### src/rtl/demux_stream_router.sv
// demux_stream_router: registered 1-to-N stream demux with a 2-entry FIFO per channel
module demux_stream_router #(
    parameter int DATA_W = 8,
    parameter int N_OUT  = 4,
    parameter int SEL_W  = 2
) (
    input  logic                    clk,
    input  logic                    rst,
    input  logic                    in_valid,
    output logic                    in_ready,
    input  logic [SEL_W-1:0]        in_sel,
    input  logic [DATA_W-1:0]       in_data,
    output logic [N_OUT-1:0]        out_valid,
    input  logic [N_OUT-1:0]        out_ready,
    output logic [N_OUT*DATA_W-1:0] out_data,
    output logic                    err_sel,
    output logic [7:0]              drop_cnt
);
    logic             sel_ok;
    logic             accept;
    logic [N_OUT-1:0] full;

    assign sel_ok   = int'(in_sel) < N_OUT;
    assign in_ready = sel_ok ? ~full[in_sel] : 1'b1;
    assign accept   = in_valid & in_ready;

    genvar k;
    generate
        for (k = 0; k < N_OUT; k++) begin : g_ch
            logic [1:0]        cnt;
            logic [DATA_W-1:0] head;
            logic [DATA_W-1:0] tail;
            logic              push;
            logic              pop;
            assign push    = accept & sel_ok & (in_sel == SEL_W'(k));
            assign pop     = out_valid[k] & out_ready[k];
            assign full[k] = cnt == 2'd2;
            assign out_valid[k] = cnt != 2'd0;
            assign out_data[k*DATA_W +: DATA_W] = head;
            // Channel FIFO: a push lands in head when it is free or being vacated, else in tail
            always_ff @(posedge clk or posedge rst) begin
                if (rst) begin
                    cnt  <= 2'd0;
                    head <= '0;
                    tail <= '0;
                end else begin
                    if (push && (cnt == 2'd0 || pop))
                        head <= in_data;
                    else if (pop)
                        head <= tail;
                    if (push && !pop && cnt == 2'd1)
                        tail <= in_data;
                    cnt <= cnt + 2'(push) - 2'(pop);
                end
            end
        end
    endgenerate

    // Out-of-range beats are swallowed: flag them next cycle and count with saturation
    always_ff @(posedge clk or posedge rst) begin
        if (rst) begin
            err_sel  <= 1'b0;
            drop_cnt <= 8'd0;
        end else begin
            err_sel <= accept & ~sel_ok;
            if (accept && !sel_ok && drop_cnt != 8'hFF)
                drop_cnt <= drop_cnt + 8'd1;
        end
    end
endmodule
### config.mk
export PLATFORM = asap7
export DESIGN_NAME = demux_stream_router
export DESIGN_NICKNAME = d
export VERILOG_FILES = /design/src/rtl/demux_stream_router.sv
export SDC_FILE = /design/constraint.sdc
export NUM_CORES = 1
export LEC_CHECK = 0
export BUFFER_PORTS_ARGS = -buffer_cell BUFx4_ASAP7_75t_R
export CAP_MARGIN = 20
export CORE_UTILIZATION = 55
export CORNER = BC
export CTS_BUF_LIST = BUFx8_ASAP7_75t_R
export DETAILED_ROUTE_END_ITERATION = 7
export PLACE_DENSITY = 0.79
export SYNTH_ARGS = -nofsm -noshare
export SYNTH_HDL_FRONTEND = slang
export SYNTH_SLANG_ARGS = --single-unit
export TNS_END_PERCENT = 5
### constraint.sdc
# times in ps, capacitances in fF
create_clock -name clk -period 216 [get_ports clk]
set_input_delay 21.6 -clock clk [delete_from_list [all_inputs] [get_ports clk]]
set_output_delay 21.6 -clock clk [all_outputs]
set_load 5 [all_outputs]
==> metrics.md, run 1 <==
| Metric | Value |
|---|---|
| Status | `finished clean` |
| Crit-path cells | `OR3x4 > AND3x1 > AO21x1 > BUFx4f` |
| Setup TNS Final | `0 ps` |
| Mean Syn Cell Area | `0.154 um^2` |
| Starting Density | `57.2%` |
| Most used DFF post-synth | `DFFASRHQNx1` |
| Warnings, synthesis | `1` |
| Combinational share of power | `38.4%` |
| Layout area overhead | `21.0%` |
| RSZ-0062 raised after global routing | `no` |
| Max-Cap Viols | `0` |
| Worst-Skew Late Latency | `41 ps` |
| Cell at the slowest stage of the critical path | `DFFASRHQNx1` |
| Worst EP required | `194 ps` |
| Placed Cells incl. Taps | `525` |
| Sequential power share | `40.4%` |
| Final WS setup | `5.29 ps` |
| Compound-cell area share of the yosys netlist | `22.9%` |
| Setup Crit Path Kind | `flip-flop to output pin` |
| Port bufs | `53` |
| Slew margin rel. | `53.6%` |
| Largest net degree at the start of global routing | `73` |
| Pre-CTS setup slack | `32.9 ps` |
| Height of the chip | `11.8 um` |
| Final period util | `97.6%` |
| NumNets Final | `485` |
| Die width | `11.8 um` |
| Hold Crit Class | `primary input to async pin` |
| Final GP Congestion | `0.561` |
| Routed wire length | `994 um` |
| Final setup fails | `0` |
| Clk pwr share | `21.2%` |
| Crit start category | `flip-flop` |
| Xor and xnor area share after synthesis | `1.22%` |
| Simple logic cell fraction of the synthesized area | `12.2%` |
| Cell taking the most area after synthesis | `DFFASRHQNx1` |
| Sw Pwr | `607 uW` |
| # clock sinks | `72` |
| Share of cells above drive strength 1 | `33.0%` |
| Sw Share | `33.8%` |
| Pwr per Cell Area | `28300 nW/um^2` |
| CTS tree | `built` |
| ANT nets after route | `0` |
| Dpl hpwl | `694 um` |
| Register area | `27.3 um^2` |
| Cell Int Power | `1.19 mW` |
| Final Skew | `3.01 ps` |
| Footprint of the multi-input gates | `19.1 um^2` |
| Synth cell types | `31` |
| Clock Path Buffers | `2` |
| Commonest cells post-synth | `INVx1, DFFASRHQNx1, OA21x2` |
| Cell row count | `35` |
| Peak supply drop | `0.00904 V` |
| Largest family of logic cells by synthesized area | `compound AO/OA/AOI/OAI gates` |
| First-pass GRT wire length | `1610 um` |
| Post-synthesis adder-cell area fraction | `0%` |
| Total Routing Usage GR | `9.18%` |
| Core Box Area | `91.9 um^2` |
| DR iter-0 viols | `89` |
| Cell Count, Final, Fillers Out | `543` |
| Ratio of routed vias to standard cells | `6.82` |
| CP Data Arrival Time | `189 ps` |
| Power Total | `1.80 mW` |
| Leakage dissipation | `29.2 nW` |
| Die area | `139 um^2` |
| Antenna diode count | `0` |
| Async SR Flop Fraction | `100%` |
| Share of the synthesized area in the top cell type | `52.0%` |
| Dominant cell by count in the synthesized netlist | `INVx1` |
| Gate count of the mapped netlist | `342` |
| Pins Over Slew Limit | `0` |
| Seq/Total Area, Yosys | `52.0%` |
| CP max FO | `7` |
| Worst-margin pin slew | `149 ps` |
| Synthesis-stage register bit count | `72` |
| Number of fill cells | `502` |
| Post-layout util | `69.2%` |
| Crit-path max cell delay | `58 ps` |
| Crit path capture type | `output pin` |
| Vias in the first global route | `3266` |
| Synth Cell Area | `52.5 um^2` |
| I/O Pins | `63` |
| Reg clk slew, reported paths | `13 ps` |
| # H-tree levels | `3` |
| Final min period | `211 ps` |
| Number of remaining DRC errors | `0` |
| Root Buffer | `BUFx8` |
| Pre-Repair DR Iteration Count | `3` |
| Final hold viol count | `0` |
| Total gr overflow | `0` |
| Num CTS Buffers | `9` |
| Wire per inst | `1.83 um` |
| Leading post-synthesis cells by cell area | `DFFASRHQNx1, AO222x2, OA21x2` |
| Highest clock rate | `4750 MHz` |
| Via count | `3705` |
## path summary, 6_finish.rpt
kind,start,end,slack (ps),cells after the start
worst min-delay path,rst,g_ch[1].head[0],1,3
worst max register to register,g_ch[2].cnt[1],g_ch[2].head[2],29,4
worst min register to register,g_ch[2].tail[2],g_ch[2].tail[2],49,2
min in group clk,out_ready[2],g_ch[2].cnt[1],4,3
max in group asynchronous,rst,g_ch[2].tail[1],165,3
worst max-delay path,g_ch[2].cnt[1],in_ready,5,4
## power groups by stage
stage | Combinational [mW] | Sequential [mW] | Clock [mW]
6_report | 0.691 | 0.726 | 0.381
4_1_cts | 0.693 | 0.726 | 0.383
3_5_place_dp | 0.688 | 0.735 | 0
5_1_grt | 0.719 | 0.733 | 0.398
3_3_place_gp | 0.681 | 0.733 | 0
2_1_floorplan | 0.508 | 0.728 | 0
## through the flow
step	hold slack (ps)	instance area [um^2]
6_report	1.32	63.5
5_1_grt	2.92	63.5
4_1_cts	3.07	63.4
3_5_place_dp	46.7	61.4
3_3_place_gp	46.8	61.4
2_1_floorplan	26.5	56.0
## flip-flops by register name, summed over array words and instances, names as in the netlist
name,cells
g_ch.head,32
g_ch.tail,32
g_ch.cnt,8
## worst max-delay path: cells and delay by family, from the launching register on
family / cells / cell delay, ps
AND/OR/NAND/NOR: 2 / 54
flip-flops: 1 / 58
AO/OA/AOI/OAI: 1 / 18
buffers and inverters: 1 / 17
## layer usage
layer	vias to the layer above	wire length, um	global-route usage (%)
M6	0	0	0
M4	41	131	3.19
M5	0	32	2.24
M1	1328	-	-
M3	273	484	18.1
M2	2063	345	21.6
M7	-	0	0
## timing repair
action,4_1_cts,5_1_grt
resized for setup,0,1
setup buffers,1,1
pin swaps,0,1
hold buffers,0,0
setup endpoints to repair,1,1
cloned,0,0
## kinds of logic (layout without fill, tap and decap cells)
kind of cell,count (synthesis),after routing
DFF,72,72
and+or+nand+nor,70,70
other,2,81
xor gates and xnor gates,4,4
buffers and inverters,103,155
AOI/OAI and AO/OA,91,91
## layout by cell type, fill, tap and decap left out, types with 2 or more instances in the layout
master / count
AO222x2: 32
OR3x1: 12
NAND2x1: 32
NOR2x1: 3
OR4x1: 6
OA211x2: 4
BUFx8: 9
INVx1: 82
DFFASRHQNx1: 72
AO21x1: 9
AO211x2: 2
BUFx6f: 2
OAI21x1: 4
BUFx4: 52
AOI21x1: 4
TIELOx1: 9
XNOR2x2: 2
TIEHIx1: 72
BUFx3: 5
AND3x1: 9
OR2x2: 2
OA21x2: 35
INVx2: 2
XOR2x2: 2
## final cells by class
class,count,share of cell area [%]
Tie cell,81,5.58
Clock inverter,7,0.620
Multi-Input combinational cell,165,30.0
Tap cell,70,3.21
Timing Repair Buffer,60,9.68
Inverter,79,5.46
Sequential cell,72,43.0
Clock buffer,9,2.48
No activity file was read; power rests on OpenSTA's default activity.
==> inputs of run 2 (changes only) <==
==> constraint.sdc (replaced) <==
# times in ps, capacitances in fF
create_clock -name clk -period 216 [get_ports clk]
set_input_delay 54 -clock clk [delete_from_list [all_inputs] [get_ports clk]]
set_output_delay 54 -clock clk [all_outputs]
set_load 5 [all_outputs]
==> run 2 against run 1 <==
  * Flip-flop and latch count unchanged
  * Critical path type unchanged
  * Core utilization increased by 1.4 points
  * Final cell count increased by 1.7%
  * Final area is 2.0% higher
  * Hold slack better by 32 ps
  * Via count is 0.49% lower
  * Die area stayed put
  * The flow now finishes with violations (setup timing)
  * Count of clock-buffer cells in the layout increased by 2
  * Critical endpoint unchanged
==> metrics.md, run 2 (synthesis gave the netlist of run 1 again) <==
| Metric | Value |
|---|---|
| Cell row count | `35` |
| Pre-Repair DR Iteration Count | `4` |
| DR iter-0 viols | `146` |
| # H-tree levels | `3` |
| Pwr per Cell Area | `28600 nW/um^2` |
| Power Total | `1.85 mW` |
| R2R cell count | `5` |
| Most frequent cells in the layout | `INVx1, DFFASRHQNx1, TIEHIx1, BUFx4, OA21x2` |
| CTS tree | `built` |
| Crit start category | `flip-flop` |
| Dpl hpwl | `731 um` |
| Port bufs | `53` |
| Largest regs | `g_ch.head: 32 flops, g_ch.tail: 32 flops, g_ch.cnt: 8 flops` |
| Most common cell after layout, fill and taps aside | `INVx1` |
| Vias in the first global route | `3325` |
| Largest net degree at the start of global routing | `29` |
| Number of remaining DRC errors | `0` |
| Final WS setup | `-9.38 ps` |
| Layout area overhead | `23.4%` |
| Core Box Area | `91.9 um^2` |
| Sw Share | `33.1%` |
| Root Buffer | `BUFx8` |
| Worst-margin pin slew | `91.6 ps` |
| Total gr overflow | `0` |
| Placed Cells incl. Taps | `531` |
| Crit path capture type | `output pin` |
| Die area | `139 um^2` |
| Slew margin rel. | `71.4%` |
| Antenna diode count | `0` |
| Total Routing Usage GR | `9.34%` |
| Routed wire length | `1010 um` |
| Final period util | `104%` |
| Footprint of the multi-input gates | `19.1 um^2` |
| First-pass GRT wire length | `1640 um` |
| RSZ-0062 raised after global routing | `yes` |
| Combinational share of power | `38.0%` |
| Reg clk slew, reported paths | `12 ps` |
| Ratio of routed vias to standard cells | `6.68` |
| Num CTS Buffers | `9` |
| Hold-fix buffers, CTS | `0` |
| Final GP Congestion | `0.564` |
| Clk pwr share | `23.1%` |
| CP Data Arrival Time | `171 ps` |
| CP max FO | `2` |
| Worst-Skew Late Latency | `40 ps` |
| Number of fill cells | `480` |
| Final hold viol count | `0` |
| ANT nets after route | `0` |
| Leakage dissipation | `30.7 nW` |
| Peak supply drop | `0.00828 V` |
| Pins Over Slew Limit | `0` |
| Status | `complete, but fails checks` |
| Final Skew | `2.27 ps` |
| NumNets Final | `494` |
| Worst EP required | `162 ps` |
| Final setup fails | `1` |
| I/O Pins | `63` |
| Max-Cap Viols | `0` |
| FF-to-FF setup slack | `30 ps` |
| Cell Int Power | `1.24 mW` |
| Sequential power share | `38.9%` |
| Share of cells above drive strength 1 | `35.3%` |
| Height of the chip | `11.8 um` |
| # clock sinks | `72` |
| Wire per inst | `1.83 um` |
| Cell Count, Final, Fillers Out | `552` |
| Via count | `3687` |
| Clock Path Buffers | `2` |
| Final min period | `225 ps` |
| Hold Crit Class | `primary input to async pin` |
| Starting Density | `57.2%` |
| Setup Crit Path Kind | `flip-flop to output pin` |
| Highest clock rate | `4440 MHz` |
| Die width | `11.8 um` |
| Sw Pwr | `614 uW` |
| Register area | `27.3 um^2` |
| Failing checks | `setup timing` |
-- run 2: power by group through the flow --
stage / clock, mW / combinational (mW) / sequential (mW)
6_report: 0.427 / 0.704 / 0.721
2_1_floorplan: 0 / 0.508 / 0.728
3_5_place_dp: 0 / 0.697 / 0.732
3_3_place_gp: 0 / 0.690 / 0.730
5_1_grt: 0.445 / 0.732 / 0.729
4_1_cts: 0.431 / 0.705 / 0.721
-- run 2: path summary, 6_finish.rpt --
check | end | from
max in group asynchronous | g_ch[0].tail[6] | rst
worst max register to register | g_ch[2].head[7] | g_ch[2].cnt[1]
worst max-delay path | in_ready | g_ch[2].cnt[0]
min in group clk | g_ch[2].cnt[1] | out_ready[2]
worst min register to register | g_ch[2].tail[6] | g_ch[2].tail[6]
worst min-delay path | g_ch[1].head[5] | rst
-- run 2: cell type report --
type / count / area share, %
inverters: 79 / 5.38
clock inverters: 5 / 0.562
tie cells: 81 / 5.47
flip-flops and latches: 72 / 42.1
well taps: 70 / 3.15
clock buffers: 11 / 2.97
multi-input cells: 165 / 29.4
repair buffers: 69 / 10.9
-- run 2: metal layers --
layer / GRT usage, % / wire length (um) / up-vias
M1: - / - / 1346
M6: 0 / 0 / 0
M3: 18.5 / 495 / 276
M2: 21.5 / 350 / 2022
M7: 0 / 0 / -
M4: 2.63 / 124 / 43
M5: 3.45 / 39 / 0
-- run 2: metrics by stage --
step | TNS, ps | util (%) | hold WS, ps | setup WS (ps) | instance area (um^2)
after floorplan | 0 | - | 46.5 | 24.1 | 56.0
after global placement | 0 | 67.5 | 47.9 | 4.64 | 62.0
after detailed placement | 0 | 67.5 | 47.7 | 4.36 | 62.0
after CTS | -9.68 | 70.5 | 34.3 | -9.68 | 64.7
after global routing | -14.1 | 70.6 | 34.1 | -14.1 | 64.8
final | -9.38 | 70.6 | 32.9 | -9.38 | 64.8
-- run 2: repair_timing --
item	in CTS	in global routing
gates resized for setup	3	0
setup buffers	4	1
gates cloned	0	0
pin swaps	1	0
setup endpoints to repair	1	1
-- run 2: worst max-delay path, cell delays in order, from the launching register on --
cell and delay [ps]:
DFFASRHQNx1 43, INVx1 10, OR3x4 32, AND3x1 13
AO21x1 18, BUFx6f 15
==> inputs of run 3 (changes only) <==
--- a/config.mk
+++ b/config.mk
@@ -12,6 +12,7 @@
 export CTS_BUF_LIST = BUFx8_ASAP7_75t_R
 export DETAILED_ROUTE_END_ITERATION = 7
 export PLACE_DENSITY = 0.79
+export SKIP_CTS_REPAIR_TIMING = 1
 export SYNTH_ARGS = -nofsm -noshare
 export SYNTH_HDL_FRONTEND = slang
 export SYNTH_SLANG_ARGS = --single-unit
==> run 3 against run 2 <==
  * The run still ends with setup timing unresolved
  * Combinational power hardly changed
  * Clock skew is 0.30 ps lower
  * Setup slack worse by 4.3 ps
  * Total power is 0.21% higher
  * Largest cell class unchanged
  * Via count is 0.19% higher
  * Die area stayed put
==> metrics.md, run 3 (synthesis gave the netlist of run 1 again) <==
| Metric | Value |
|---|---|
| Routed wire length | `1020 um` |
| First-pass GRT wire length | `1620 um` |
| Worst-Skew Late Latency | `40 ps` |
| Final setup fails | `1` |
| # clock sinks | `72` |
| Highest clock rate | `4350 MHz` |
| Placed Cells incl. Taps | `531` |
| Power Total | `1.86 mW` |
| DR iter-0 viols | `144` |
| Pre-Repair DR Iteration Count | `4` |
| CP max FO | `5` |
| Dpl hpwl | `731 um` |
| Final min period | `230 ps` |
| Slew margin rel. | `71.6%` |
| Most common cell after layout, fill and taps aside | `INVx1` |
| Cell row count | `35` |
| CP Data Arrival Time | `176 ps` |
| Antenna diode count | `0` |
| Final GP Congestion | `0.564` |
| Crit start category | `flip-flop` |
| Most frequent cells in the layout | `INVx1, DFFASRHQNx1, TIEHIx1, BUFx4, OA21x2` |
| Wire per inst | `1.82 um` |
| Status | `complete, but fails checks` |
| Die area | `139 um^2` |
| Largest net degree at the start of global routing | `29` |
| Port bufs | `53` |
| Ratio of routed vias to standard cells | `6.63` |
| Largest regs | `g_ch.head: 32 flops, g_ch.tail: 32 flops, g_ch.cnt: 8 flops` |
| Vias in the first global route | `3307` |
| Crit path capture type | `output pin` |
| Reg clk slew, reported paths | `12 ps` |
| Worst-margin pin slew | `91.0 ps` |
| Hold Crit Class | `primary input to async pin` |
| Peak supply drop | `0.00825 V` |
| Height of the chip | `11.8 um` |
| Final period util | `106%` |
| # H-tree levels | `3` |
| Final Skew | `1.97 ps` |
| Leakage dissipation | `31.6 nW` |
| CTS tree | `built` |
| Total gr overflow | `0` |
| Starting Density | `57.2%` |
| Clock Path Buffers | `2` |
| Die width | `11.8 um` |
| Number of remaining DRC errors | `0` |
| NumNets Final | `499` |
| I/O Pins | `63` |
| Final hold viol count | `0` |
| Via count | `3694` |
| Setup Crit Path Kind | `flip-flop to output pin` |
| Share of cells above drive strength 1 | `36.6%` |
| Num CTS Buffers | `9` |
| Pins Over Slew Limit | `0` |
| Layout area overhead | `24.5%` |
| Pwr per Cell Area | `28400 nW/um^2` |
| ANT nets after route | `0` |
| Root Buffer | `BUFx8` |
| RSZ-0062 raised after global routing | `yes` |
| Max-Cap Viols | `0` |
| Worst EP required | `162 ps` |
| Number of fill cells | `473` |
| Total Routing Usage GR | `9.24%` |
| Core Box Area | `91.9 um^2` |
| Failing checks | `setup timing` |
| Final WS setup | `-13.7 ps` |
| Cell Count, Final, Fillers Out | `557` |
run 3: cell count changes in the layout (fill, tap and decap cells not counted), sizes merged:
| cell | previous run | this run |
|---|---|---|
| BUF | 80 | 85 |
run 3: layer usage:
| layer | global-route usage (%) | routed length [um] | share of wire, % | vias up |
|---|---|---|---|---|
| M7 | 0 | 0 | 0 | - |
| M6 | 0 | 0 | 0 | 0 |
| M5 | 3.45 | 40 | 3.9 | 0 |
| M4 | 2.57 | 124 | 12 | 45 |
| M3 | 18.3 | 500 | 49 | 275 |
| M2 | 21.3 | 350 | 34 | 2018 |
| M1 | - | - | - | 1356 |
run 3: critical path: stages (launching register included):
cell and delay, ps:
DFFASRHQNx1 54, INVx2 13, OR3x1 22, AND3x1 12, AO21x1 18, BUFx6f 15
run 3: area by class of cell:
| cell class | count | area, um^2 | area share [%] |
|---|---|---|---|
| sequential | 72 | 27.3 | 41.7 |
| multi-input combinational | 165 | 19.1 | 29.3 |
| timing repair buffer | 74 | 7.58 | 11.6 |
| tie | 81 | 3.54 | 5.42 |
| inverter | 79 | 3.51 | 5.37 |
| tap | 70 | 2.04 | 3.12 |
| clock buffer | 11 | 1.92 | 2.94 |
| clock inverter | 5 | 0.365 | 0.557 |
run 3: per-stage QoR:
step | cell area [um^2] | setup WS (ps) | TNS (ps) | utilization, % | hold WS (ps)
finish | 65.4 | -13.7 | -13.7 | 71.2 | 33.0
global route | 65.4 | -16.8 | -17.9 | 71.2 | 34.1
detailed placement | 62.0 | 4.36 | 0 | 67.5 | 47.7
CTS | 64.3 | -27.0 | -27.0 | 70.0 | 34.3
global placement | 62.0 | 4.64 | 0 | 67.5 | 47.9
floorplan | 56.0 | 24.1 | 0 | - | 46.5
run 3: power by group:
| group | switching [mW] | internal, mW | total [mW] |
|---|---|---|---|
| Clock | 0.187 | 0.240 | 0.427 |
| Sequential | 0.0681 | 0.654 | 0.722 |
| Combinational | 0.360 | 0.347 | 0.707 |
run 3: path summary, 6_finish.rpt:
path,cells past startpoint,to,from,slack (ps)
setup / recovery,5,in_ready,g_ch[3].cnt[0],-14
hold / removal,2,g_ch[1].head[5],rst,33
setup reg to reg,5,g_ch[1].head[1],g_ch[1].cnt[1],28
hold reg to reg,2,g_ch[2].tail[6],g_ch[2].tail[6],48
max in group asynchronous,3,g_ch[0].tail[6],rst,122
min in group clk,3,g_ch[2].cnt[1],out_ready[2],37
